### config.mk
export PLATFORM = ihp-sg13g2
export DESIGN_NAME = fetdriver_topsw_gate_seq
export DESIGN_NICKNAME = d
export VERILOG_FILES = /design/src/rtl/fetdriver_topsw_gate_seq.sv
export SDC_FILE = /design/constraint.sdc
export NUM_CORES = 1
export LEC_CHECK = 0
export BUFFER_PORTS_ARGS = -buffer_cell sg13g2_buf_4
export CAP_MARGIN = 0
export CORE_AREA = 20 20 83 86
export DETAILED_ROUTE_END_ITERATION = 7
export DIE_AREA = 0 0 103 106
export GPL_TIMING_DRIVEN = 0
export MAX_ROUTING_LAYER = Metal4
export PLACE_DENSITY_LB_ADDON = 0.12
export REMOVE_ABC_BUFFERS = 1
export SETUP_SLACK_MARGIN = 0.02
export SLEW_MARGIN = 15
export SYNTH_ARGS = -nofsm -noshare
export SYNTH_HDL_FRONTEND = slang
export SYNTH_SLANG_ARGS = --single-unit
### constraint.sdc
create_clock -name clk -period 1.5 [get_ports clk]
set_clock_uncertainty 0.05 [all_clocks]
set_input_delay 0.3 -clock clk [delete_from_list [all_inputs] [get_ports clk]]
set_output_delay 0.3 -clock clk [all_outputs]
set_load 0.05 [all_outputs]
### src/rtl/fetdriver_topsw_gate_seq.sv
// High-side PMOS gate sequencer: break-before-make dead time, min on/off, overcurrent shutdown.
// Build macro FETDRV_FAULT_RETRY_EN: FAULT retries after RETRY cycles; otherwise latched until en=0.
module fetdriver_topsw_gate_seq #(
  parameter int CW       = 8,
  parameter int DEADTIME = 4,
  parameter int MIN_ON   = 6,
  parameter int MIN_OFF  = 8,
  parameter int RETRY    = 16
) (
  input  logic       clk,
  input  logic       rst,
  input  logic       en,
  input  logic       pwm_req,
  input  logic       ls_on,
  input  logic       ocp,
  output logic       hs_on,
  output logic       ls_allow,
  output logic       fault,
  output logic [2:0] state
);

  typedef enum logic [2:0] {
    S_IDLE   = 3'd0,
    S_DT     = 3'd1,
    S_ON     = 3'd2,
    S_MINOFF = 3'd3,
    S_FAULT  = 3'd4
  } state_t;

  localparam logic [CW-1:0] DT_LAST      = CW'(DEADTIME - 1);
  localparam logic [CW-1:0] DT_LEN       = CW'(DEADTIME);
  localparam logic [CW-1:0] MIN_ON_LAST  = CW'(MIN_ON - 1);
  localparam logic [CW-1:0] MIN_OFF_LAST = CW'(MIN_OFF - 1);
`ifdef FETDRV_FAULT_RETRY_EN
  localparam logic [CW-1:0] RETRY_LAST   = CW'(RETRY - 1);
`endif

  // A misconfigured instance parks in FAULT so the switch can never be driven on.
  localparam bit PARAMS_OK = (DEADTIME >= 1) && (MIN_ON >= 1) && (RETRY >= 1) &&
                             (MIN_OFF >= DEADTIME) && (MIN_ON < 2**CW) &&
                             (MIN_OFF < 2**CW) && (RETRY < 2**CW);

  state_t        state_q, state_d;
  logic [CW-1:0] cnt_q, cnt_d;
  logic          hs_on_q, hs_on_d;
  logic          ls_allow_q, ls_allow_d;
  logic          fault_q, fault_d;
  logic [CW-1:0] cnt_inc;
  logic          reload;

  always_comb begin
    state_d = state_q;
    reload  = 1'b0;
    cnt_inc = (cnt_q == {CW{1'b1}}) ? cnt_q : cnt_q + CW'(1);

    case (state_q)
      S_IDLE: begin
        if (en && pwm_req && !ls_on) state_d = S_DT;
      end
      S_DT: begin
        if (ocp)                   state_d = S_FAULT;
        else if (!en)              state_d = S_IDLE;
        else if (ls_on)            reload  = 1'b1;
        else if (!pwm_req)         state_d = S_IDLE;
        else if (cnt_q == DT_LAST) state_d = S_ON;
      end
      S_ON: begin
        if (ocp) state_d = S_FAULT;
        else if ((cnt_q >= MIN_ON_LAST) && (!en || !pwm_req)) state_d = S_MINOFF;
      end
      S_MINOFF: begin
        if (ocp)                        state_d = S_FAULT;
        else if (cnt_q == MIN_OFF_LAST) state_d = S_IDLE;
      end
      S_FAULT: begin
`ifdef FETDRV_FAULT_RETRY_EN
        if (cnt_q == RETRY_LAST) begin
          if (ocp) reload  = 1'b1;
          else     state_d = S_IDLE;
        end
`else
        if (!ocp && !en) state_d = S_IDLE;
`endif
      end
      default: state_d = S_FAULT;
    endcase

    if (!PARAMS_OK) state_d = S_FAULT;

    cnt_d = ((state_d != state_q) || reload) ? '0 : cnt_inc;

    // Outputs follow the next state so they change on the same edge as the transition.
    hs_on_d    = (state_d == S_ON);
    ls_allow_d = (state_d == S_IDLE) || ((state_d == S_MINOFF) && (cnt_d >= DT_LEN));
    fault_d    = (state_d == S_FAULT);
  end

  always_ff @(posedge clk) begin
    if (rst) begin
      state_q    <= S_IDLE;
      cnt_q      <= '0;
      hs_on_q    <= 1'b0;
      ls_allow_q <= 1'b0;
      fault_q    <= 1'b0;
    end else begin
      state_q    <= state_d;
      cnt_q      <= cnt_d;
      hs_on_q    <= hs_on_d;
      ls_allow_q <= ls_allow_d;
      fault_q    <= fault_d;
    end
  end

  assign hs_on    = hs_on_q;
  assign ls_allow = ls_allow_q;
  assign fault    = fault_q;
  assign state    = state_q;

endmodule
Word level (Yosys, flattened, before mapping)
Index checks and enable logic that the tools add are counted.
Widths: inputs -> output; s select.
{ "classes": {"add_sub_neg": 1, "mul": 0, "div": 0, "magnitude_cmp": 2, "eq_ne": 11, "n_shift": 0, "muxes": 18, "bitwise_logic": 0, "reduce_logical": 14} }
{ "op_table": {"columns": ["cell", "n"], "rows": [
  ["$mux 3", 11],
  ["$ge 8x3->1 const B", 2],
  ["$mux 8", 2],
  ["$pmux 3 s5", 1],
  ["$eq 3x2->1 const B", 4],
  ["$add 8x1->8 const B", 1],
  ["$eq 8x2->1 const B", 1],
  ["$eq 8x3->1 const B", 1],
  ["$eq 8x8->1 const B", 1],
  ["$eq 3x3->1 const B", 2],
  ["$logic_not 3->1", 2],
  ["$logic_and 1x1->1", 5],
  ["$logic_not 1->1", 4],
  ["$mux 1", 4],
  ["$eq 3x1->1 const B", 1],
  ["$logic_or 1x1->1", 3],
  ["$ne 3x3->1", 1]
]} }
{ "word_totals": {"reg_bits": 14, "latch_bits": 0, "mem_bits_rw": 0, "rom_bits": 0, "output_inout_bits": 6, "elab_cells": 51, "mem_count": 0} }

Depth between registers and ports, before layout
Gate-level depths: netlist of the first run.
{ "logic_depth": {"depth_word": 13, "mapped_depth": 7} }

Worst setup path before layout of the first run
OpenSTA, ideal clock, no wires.
{ "synth_path": {"path_kind": "register to register", "startpoint": "register state_q[2], in the netlist state[2]", "endpoint": "register cnt_q[5]", "setup_time_ns": 0.135, "t_arrival_ns": 1.076, "setup_slack_ns": 0.240, "stages_incl_launch_ff": 7, "n_path_buf": 1, "period_less_slack_ns": 1.260, "path_cell_list": "dfrbpq_1 > nand2b_1 > nor4_2 > a21oi_1 > a21o_1 > buf_4 > nor4_2"} }
{ "synth_via": {"elab_chain_cells": 9} }
{ "synth_lines": {"columns": ["element", "line", "rtl"], "rows": [
  ["from (decl)", "43", "state_t state_q, state_d;"],
  ["from (signal assigned)", "106", "state_q <= state_d;"],
  ["$mux 3", "65", "else if (cnt_q == DT_LAST) state_d = S_ON;"],
  ["$mux 3", "64", "else if (!pwm_req) state_d = S_IDLE;"],
  ["$mux 3", "63", "else if (ls_on) reload = 1'b1;"],
  ["$mux 3", "62", "else if (!en) state_d = S_IDLE;"],
  ["$mux 3", "61", "if (ocp) state_d = S_FAULT;"],
  ["$pmux 3 s5", "56", "case (state_q)"],
  ["$ne 3x3->1", "90", "cnt_d = ((state_d != state_q) || reload) ? '0 : cnt_inc;"],
  ["$logic_or 1x1->1 *", "90", null],
  ["$mux 8 *", "90", null],
  ["to (signal assigned)", "107", "cnt_q <= cnt_d;"],
  ["to (decl)", "44", "logic [CW-1:0] cnt_q, cnt_d;"]
]} }
Mark *: on every way between the ends. The rest lies on a longest branch, timed or not.
A chain may end at the register's enable or synchronous reset.

Worst setup path in the final report of the first run
{ "layout_path": {"startpoint": "register cnt_q[6]", "endpoint": "register ls_allow_q, in the netlist ls_allow"} }
{ "layout_via": {"elab_chain_cells": 13} }
{ "layout_lines": {"columns": ["element", "line", "rtl"], "rows": [
  ["$eq 8x2->1", "65", null],
  ["$mux 3", "65", null],
  ["$mux 3", "64", null],
  ["$mux 3", "63", null],
  ["$mux 3", "62", null],
  ["$mux 3", "61", null],
  ["$pmux 3 s5", "56", null],
  ["$ne 3x3->1", "90", null],
  ["$logic_or 1x1->1", "90", null],
  ["$mux 8", "90", null],
  ["$ge 8x3->1", "94", "ls_allow_d = (state_d == S_IDLE) || ((state_d == S_MINOFF) && (cnt_d >= DT_LEN));"],
  ["$logic_and 1x1->1", "94", null],
  ["$logic_or 1x1->1 *", "94", null],
  ["to (signal assigned)", "109", "ls_allow_q <= ls_allow_d;"],
  ["to (decl)", "46", "logic ls_allow_q, ls_allow_d;"]
]} }
Marked as above.

==> reports/summary.txt, run 1 <==
Cell Rows = 16
Initial Util = 41.6%
Placed instance area = 1770 um2
Cts bufs inserted = 3
P_int = 0.000543 W
Tapcell count = 0
Hold Path Class = in -> reg
Slew HR = 91.2%
Antenna violations before repair = 0
Final period util = 88.7%
Max Transition Viols Final = 0
Register area share after synthesis = 40.6%
Drt first-iter violations = 75
Syn Std Cell Area = 1570 um2
Post-Synthesis Cells = 106
Drt wl/cell = 20.8 um
Worst VDD drop = 1670 uV
RSZ-0062 raised after global routing = false
First-pass GRT wire length = 4600 um
Placement Setup Slack = 3.71 ps
Startpoint types = flop
Switching Fraction = 17.5%
Clk Latency, worst-skew pair = 180 ps
Vias/cell = 5.93
Gate power share = 9.3%
Final hold vios = 0
CP Data Arrival Time = 1330 ps
Largest buffer count on any clock path = 2
Final Setup Violations = 0
CTS tree = done
CP Class = reg -> reg
Port bufs = 11
Tmin final = 1330 ps
Max-fanout violation count = 0
Vias = 771
Root buffer cell = buf_2
TNS Setup = 0 ps
Final RePlAce weighted congestion = 0.562
Cells along the critical path = or4_1, or4_1, a221oi_1, a22oi_1, nor3_2
Sequential share of power = 73.1%
Post-route insts no fill = 130
Ports = 12
H-tree depth = 1
Placed cell count = 125
Nets = 137
ANT cells = 0
Clk pwr share = 17.5%
Required @ worst endpoint = 1500 ps
GR Overflow Total = 0
Critical-path maximum fanout = 5
Hold-fix buffers at CTS = 0
Worst-Margin Slew = 220 ps
Layout cell share with drive strength beyond 1 = 15.4%
Max-Cap Viols = 0
Final setup margin = 169 ps
Tot Pwr = 0.000658 W
CP Capture Type = flop
Library cells used by synthesis = 27
Clock transition at path regs = 80 ps
Switching power = 0.000115 W
Drt total wl = 2710 um
Core Area = 3770 um2
Top delay family on crit path = simple AND/OR/NAND/NOR gates
Drt first pass iters = 4
Metal3 Track Usage GR = 5.30%
CP max stage delay = 270 ps
Area growth from synthesis to layout = 15.7%
Die Wd = 103 um
Die Span Y = 106 um
Die Area = 10900 um2
DP HPWL = 2160 um
Vias in the first global route = 790
Leakage power = 131 nW
Syn Area/Cell = 14.8 um2
P per Cell Area = 362 nW/um2
CTS Sinks = 13
Final instance area = 1820 um2
Routed Antenna Nets = 0
Achievable Freq = 0.752 GHz
Total GRT Usage = 5.35%
DRC = 0
Buf/Inv on CP = 0
Slowest-stage cell, CP = or4_1
Largest net degree at the start of global routing = 9
GR peak layer = Metal2
Status = finished clean
#FFs+latches synth = 13
Metal4 Resource Use GR = 0%
Ys Warns = 1
Most frequent cell on the critical path = or4_1
Metal2 Usage GRT = 10.8%
[cell type report]
cell class	instances	area (um2)
Clock buffer	3	27.2
Clock inverter	1	5.44
Fill cell	224	1960
Inverter	5	27.2
Multi-Input combinational cell	82	844
Sequential cell	13	637
Tie cell	13	94.3
Timing Repair Buffer	13	181
[synthesized netlist by cell type, drive strengths merged]
master / number / share of area [%]
a21o: 2 / 1.6
a21oi: 13 / 7.5
a221oi: 2 / 1.8
a22oi: 6 / 4.1
and2: 4 / 2.3
and3: 2 / 1.6
buf: 5 / 3.5
dfrbpq: 13 / 41
inv: 5 / 1.7
nand2: 5 / 2.3
nand2b: 6 / 3.5
nand3: 4 / 2.3
nand3b: 1 / 0.81
nand4: 2 / 1.4
nor2: 8 / 3.7
nor2b: 3 / 1.7
nor3: 8 / 5.1
nor4: 7 / 7.6
o21ai: 4 / 2.3
or2: 2 / 1.2
or4: 2 / 1.8
tiehi: 1 / 0.46
xnor2: 1 / 0.92
[worst register-to-register path, stage by stage, from the launching register on]
cell	delay (ps)
dfrbpq_1	240
or4_1	270
or4_1	250
a221oi_1	190
a22oi_1	110
nor3_2	90
[per-stage QoR]
step,hold WS [ps],utilization (%)
floorplan,270,-
global placement,301,46.7
detailed placement,312,46.9
CTS,203,48.1
global route,201,48.1
finish,212,48.1
[per-layer routing]
metal | wire length, um | part of all wire [%]
Metal5 | 0 | 0
Metal2 | 1530 | 56
Metal3 | 1110 | 41
Metal4 | 68 | 2.5
[cells by family (layout without fill, tap and decap cells)]
kind of cell / after synthesis / after routing / synth area share, %
XOR/XNOR: 1 / 1 / 0.925
AND/OR/NAND/NOR: 54 / 54 / 35.4
buffers and inverters: 10 / 22 / 5.20
other: 1 / 13 / 0.462
AO/OA/AOI/OAI: 27 / 27 / 17.4
flip-flops: 13 / 13 / 40.6
[state kept, by name, indices dropped and copies added, names as in the netlist]
name / cells
hs_on: 1
state: 3
cnt_q: 8
ls_allow: 1
[what timing repair did]
action / 4_1_cts / 5_1_grt
setup buffers: 1 / 0
pin swaps: 1 / 1
hold endpoints to repair: 0 / 0
resized for setup: 0 / 0
endpoints found under the setup margin: 7 / 1
[power by group through the flow]
stage          Sequential (W)  Clock, W  Combinational, W
3_3_place_gp         0.000491         0         0.0000586
5_1_grt              0.000480  0.000135         0.0000681
6_report             0.000481  0.000115         0.0000613
3_5_place_dp         0.000492         0         0.0000588
4_1_cts              0.000480  0.000123         0.0000611
2_1_floorplan        0.000496         0         0.0000309
[path summary, 6_finish.rpt]
kind | depth (start not counted) | slack, ps | end | from
max reg2reg | 5 | 170 | ls_allow | cnt_q[6]
min reg2reg | 2 | 330 | cnt_q[5] | cnt_q[5]
max | 5 | 170 | ls_allow | cnt_q[6]
min | 2 | 210 | state[1] | rst
[cells in the final DEF (no fill, tap or decap), drive strengths merged]
cell,count
nand3,4
nand4,2
o21ai,4
nor3,8
nand2b,6
dfrbpq,13
nor2,8
a21o,2
tiehi,13
inv,6
nand2,5
or2,2
and3,2
xnor2,1
and2,4
or4,2
buf,16
nor2b,3
a21oi,13
a221oi,2
nand3b,1
a22oi,6
nor4,7
Note: power is estimated with default switching activity, not from simulation.
==> run 2, diff against run 1 <==
==> constraint.sdc (replaced) <==
create_clock -name clk -period 1.3 [get_ports clk]
set_clock_uncertainty 0.05 [all_clocks]
set_input_delay 0.26 -clock clk [delete_from_list [all_inputs] [get_ports clk]]
set_output_delay 0.26 -clock clk [all_outputs]
set_load 0.05 [all_outputs]
==> reports/summary.txt, run 2 (synthesis results as in run 1) <==
DRC = 0 (unchanged)
Largest net degree at the start of global routing = 9 (unchanged)
Nets = 143 (+4.4%)
Die Wd = 103 um (unchanged)
TNS Setup = 0 ps (unchanged)
RSZ-0062 raised after global routing = true
Most flops, register = cnt_q
Hold-fix buffers at CTS = 0 (unchanged)
Drt wl/cell = 20.5 um (-1.5%)
Tapcell count = 0 (unchanged)
Final period util = 95.4% (+6.7 points)
Drt total wl = 2790 um (+3.0%)
Fin util = 50.1% (+2.0 points)
Max-fanout violation count = 0 (unchanged)
Vias = 773 (+0.26%)
Routed Antenna Nets = 0 (unchanged)
Die Area = 10900 um2 (unchanged)
Startpoint types = flop
Vias in the first global route = 795 (+0.63%)
Switching Fraction = 17.8% (+0.33 points)
Most frequent cell on the critical path = or4_1
Drt first pass iters = 4 (unchanged)
Antenna violations before repair = 0 (unchanged)
Sequential share of power = 72.7% (-0.4 points)
Final setup margin = 59.9 ps (-110 ps)
Cells along the critical path = or4_1, or4_1, a221oi_1, a22oi_1, nor3_2
ANT cells = 0 (unchanged)
WL Metal2 = 1640 um (+7.5%)
Final Setup Violations = 0 (unchanged)
Area growth from synthesis to layout = 20.6%
Cell Rows = 16 (unchanged)
Leakage power = 127 nW (-2.8%)
Metal4 wire length = 18 um (-74%)
CP Capture Type = flop
H-tree depth = 1 (unchanged)
CP Class = reg -> reg
Max-Cap Viols = 0 (unchanged)
Port bufs = 11 (unchanged)
Vias/cell = 5.68 (-4.2%)
Slowest-stage cell, CP = or4_1
CP Data Arrival Time = 1240 ps (-90 ps)
Max reg flops = 8 (unchanged)
Clk pwr share = 17.6% (about the same)
Total GRT Usage = 5.37% (+0.027 points)
Tmin final = 1240 ps (-90.5 ps)
CP max stage delay = 240 ps (-30 ps)
Layout cell share with drive strength beyond 1 = 23.5% (+8.1 points)
Required @ worst endpoint = 1300 ps (-200 ps)
Critical-path maximum fanout = 4 (-1)
Final RePlAce weighted congestion = 0.562 (unchanged)
P per Cell Area = 404 nW/um2 (+12%)
Worst-Margin Slew = 215 ps (-5.25 ps)
GR Overflow Total = 0 (unchanged)
Ports = 12 (unchanged)
Cts bufs inserted = 3 (unchanged)
Core Area = 3770 um2 (unchanged)
Hold Path Class = in -> reg
CTS Sinks = 13 (unchanged)
Drt first-iter violations = 58 (-23%)
Die Span Y = 106 um (unchanged)
Gate power share = 9.7% (+0.4 points)
P_int = 0.000628 W (+16%)
Achievable Freq = 0.806 GHz (+7.3%)
First-pass GRT wire length = 4620 um (+0.48%)
Most frequent cells in the layout = a21oi_1, tiehi, buf_4, dfrbpq_1, nor2_1
Max Transition Viols Final = 0 (unchanged)
Root buffer cell = buf_2
Placement Setup Slack = -196 ps (-200 ps)
Slew HR = 91.4% (+0.21 points)
Initial Util = 41.6% (unchanged)
DR WL Metal3 = 1130 um (+1.5%)
CTS tree = done
Status = finished clean
Switching power = 0.000136 W (+18%)
Clock transition at path regs = 80 ps (about the same)
Tightest hold margin = 171 ps (-40.6 ps)
Largest buffer count on any clock path = 2 (unchanged)
DP HPWL = 2160 um (unchanged)
Final hold vios = 0 (unchanged)
Clk Latency, worst-skew pair = 180 ps (about the same)
Worst VDD drop = 2180 uV (+30%)
-- run 2: layout make-up --
type | instances | area [um2]
sequential | 13 | 646
clock inverter | 1 | 5.44
timing repair buffer | 19 | 229
inverter | 5 | 27.2
multi-input combinational | 82 | 864
tie | 13 | 94.3
clock buffer | 3 | 27.2
fill | 219 | 1880
-- run 2: path summary, 6_finish.rpt --
check            from        to  slack, ps  cells past startpoint
min reg2reg  cnt_q[5]  cnt_q[5]        350                      2
max          cnt_q[4]  ls_allow         60                      5
min               rst  state[1]        170                      2
max reg2reg  cnt_q[4]  ls_allow         60                      5
-- run 2: timing repair --
| action | 4_1_cts | 5_1_grt |
|---|---|---|
| endpoints found under the setup margin | 9 | 10 |
| pin swaps | 3 | 12 |
| setup buffers | 2 | 5 |
| gates resized for setup | 3 | 8 |
-- run 2: critical path, delay by kind of cell (launching register included) --
kind	cells	cell delay [ps]
flip-flops	1	230
AND/OR/NAND/NOR	3	520
AO/OA/AOI/OAI	2	300
-- run 2: power by group through the flow --
stage / combinational [W] / sequential (W) / clock, W
CTS: 0.0000707 / 0.000554 / 0.000142
finish: 0.0000738 / 0.000556 / 0.000135
detailed placement: 0.0000679 / 0.000567 / 0
floorplan: 0.0000357 / 0.000572 / 0
global placement: 0.0000676 / 0.000567 / 0
global route: 0.0000817 / 0.000555 / 0.000156
-- run 2: routing by layer --
layer | GRT usage [%] | up-vias | part of all wire [%]
Metal3 | 5.33 | 2 | 40
Metal4 | 0 | 0 | 0.65
Metal5 | - | - | 0
Metal2 | 10.8 | 330 | 59
Metal1 | - | 441 | -
-- run 2: stage by stage --
stage	power, W	instances	instance area (um2)
after global routing	0.000793	136	1890
after floorplan	0.000608	113	1600
after detailed placement	0.000635	125	1770
after global placement	0.000635	124	1760
after CTS	0.000767	131	1830
final	0.000764	136	1890
==> run 3, diff against run 2 <==
--- a/config.mk
+++ b/config.mk
@@ -7,14 +7,15 @@
 export LEC_CHECK = 0
 export BUFFER_PORTS_ARGS = -buffer_cell sg13g2_buf_4
 export CAP_MARGIN = 0
-export CORE_AREA = 20 20 83 86
+export CORE_AREA = 24 24 87 90
 export DETAILED_ROUTE_END_ITERATION = 7
-export DIE_AREA = 0 0 103 106
+export DIE_AREA = 0 0 111 114
 export GPL_TIMING_DRIVEN = 0
 export MAX_ROUTING_LAYER = Metal4
 export PLACE_DENSITY_LB_ADDON = 0.12
 export REMOVE_ABC_BUFFERS = 1
 export SETUP_SLACK_MARGIN = 0.02
+export SKIP_CTS_REPAIR_TIMING = 1
 export SLEW_MARGIN = 15
 export SYNTH_ARGS = -nofsm -noshare
 export SYNTH_HDL_FRONTEND = slang
==> reports/summary.txt, run 3 (synthesis results as in run 1) <==
P_int = 0.000630 W (+0.21%)
Most flops, register = cnt_q
Slowest-stage cell, CP = dfrbpq_2
CP Capture Type = flop
Antenna violations before repair = 0 (unchanged)
RSZ-0062 raised after global routing = true
Final instance area = 1880 um2 (-0.58%)
Fin util = 49.5% (-0.67 points)
DRC = 0 (unchanged)
Largest net degree at the start of global routing = 9 (unchanged)
ANT cells = 0 (unchanged)
Worst-Margin Slew = 215 ps (-0.145 ps)
H-tree depth = 1 (unchanged)
Vias/cell = 6.06 (+6.6%)
Vias = 824 (+6.6%)
CTS Sinks = 13 (unchanged)
Initial Util = 41.3% (-0.32 points)
Buf/Inv on CP = 2 (+2)
Tot Pwr = 0.000761 W (-0.43%)
Gate power share = 9.5% (-0.2 points)
Die Span Y = 114 um (+7.5%)
Status = finished clean
Cell Rows = 16 (unchanged)
Most frequent cell on the critical path = nor4_2
Slew HR = 91.4% (about the same)
Die Wd = 111 um (+7.8%)
Die Area = 12700 um2 (+16%)
Final hold vios = 0 (unchanged)
Drt first-iter violations = 72 (+24%)
Cts bufs inserted = 3 (unchanged)
Final Setup Violations = 0 (unchanged)
Most frequent cells in the layout = a21oi_1, tiehi, buf_4
Worst VDD drop = 1970 uV (-9.3%)
Top delay family on crit path = simple AND/OR/NAND/NOR gates
Root buffer cell = buf_2
Final period util = 95.6% (+0.25 points)
CP Data Arrival Time = 1240 ps (about the same)
Max Transition Viols Final = 0 (unchanged)
GR Overflow Total = 0 (unchanged)
Final setup margin = 56.6 ps (-3.30 ps)
Achievable Freq = 0.804 GHz (-0.27%)
Sequential share of power = 73.2% (+0.5 points)
Area growth from synthesis to layout = 19.9%
Tapcell count = 0 (unchanged)
Hold Crit Depth = 2 (unchanged)
DP HPWL = 2130 um (-1.3%)
Max-fanout violation count = 0 (unchanged)
Layout cell share with drive strength beyond 1 = 23.5% (unchanged)
Max-Cap Viols = 0 (unchanged)
Cell count along the critical path = 7 (+2)
Switching power = 0.000131 W (-3.4%)
P per Cell Area = 404 nW/um2 (+0.15%)
Tmin final = 1240 ps (+3.30 ps)
Startpoint types = flop
Final RePlAce weighted congestion = 0.656 (+17%)
Leakage power = 126 nW (-0.62%)
Required @ worst endpoint = 1300 ps (about the same)
Hold Path Class = in -> reg
CTS tree = done
Routed Antenna Nets = 0 (unchanged)
Ports = 12 (unchanged)
R2R Setup Slk = 60 ps (about the same)
Drt wl/cell = 19.8 um (-3.6%)
Cells along the critical path = buf_2, nor4_2, nand3_1, a22oi_1, nand3b_1, buf_4, nor4_2
Clk Latency, worst-skew pair = 170 ps (about the same)
Port bufs = 11 (unchanged)
CP max stage delay = 220 ps (-20 ps)
Clk pwr share = 17.3% (-0.3 points)
Max reg flops = 8 (unchanged)
Drt first pass iters = 4 (unchanged)
Placed instance area = 1770 um2 (unchanged)
Total GRT Usage = 4.39% (-0.99 points)
First-pass GRT wire length = 4490 um (-3.0%)
Clock transition at path regs = 80 ps (about the same)
CP Class = reg -> reg
Core Area = 3800 um2 (+0.77%)
Switching Fraction = 17.3% (-0.53 points)
Critical-path maximum fanout = 8 (+4)
Vias in the first global route = 782 (-1.6%)
Placement Setup Slack = -152 ps (+44.2 ps)
Nets = 143 (unchanged)
Drt total wl = 2690 um (-3.6%)
FF-to-FF path depth = 7 (+2)
Largest buffer count on any clock path = 2 (unchanged)
run 3: changes by cell type in the layout (fill, tap and decap cells not counted):
| cell | delta |
|---|---|
| dfrbpq_1 | -2 |
| dfrbpq_2 | +2 |
| nor3_1 | +2 |
| nor3_2 | -2 |
run 3: through the flow:
stage | cells | hold slack (ps) | TNS [ps]
5_1_grt | 136 | 161 | -62.5
4_1_cts | 129 | 170 | -1260
3_3_place_gp | 124 | 297 | -1100
6_report | 136 | 176 | 0
2_1_floorplan | 113 | 263 | -1210
3_5_place_dp | 125 | 308 | -1000
run 3: metal layers:
metal | vias to the layer above | global-route usage, % | wire length, um
Metal5 | - | - | 0
Metal4 | 0 | 0 | 66
Metal3 | 13 | 5.37 | 1310
Metal2 | 368 | 7.44 | 1310
Metal1 | 443 | - | -
run 3: path summary, 6_finish.rpt:
check | from | to
setup / recovery | cnt_q[5] | cnt_q[5]
hold / removal | rst | state[0]
setup reg to reg | cnt_q[5] | cnt_q[5]
hold reg to reg | cnt_q[5] | cnt_q[5]
run 3: power by group through the flow:
stage               clock network (W)  logic (W)  registers (W)
floorplan                           0  0.0000357       0.000572
global placement                    0  0.0000680       0.000567
detailed placement                  0  0.0000681       0.000567
CTS                          0.000139  0.0000682       0.000554
global route                 0.000153  0.0000811       0.000556
finish                       0.000131  0.0000725       0.000557
run 3: layout make-up:
cell class              count  area [um2]
clock inverters             1        5.44
repair buffers             19         229
multi-input cells          82         849
fillers                   236        1920
clock buffers               3        27.2
inverters                   5        27.2
tie cells                  13        94.3
flip-flops and latches     13         650
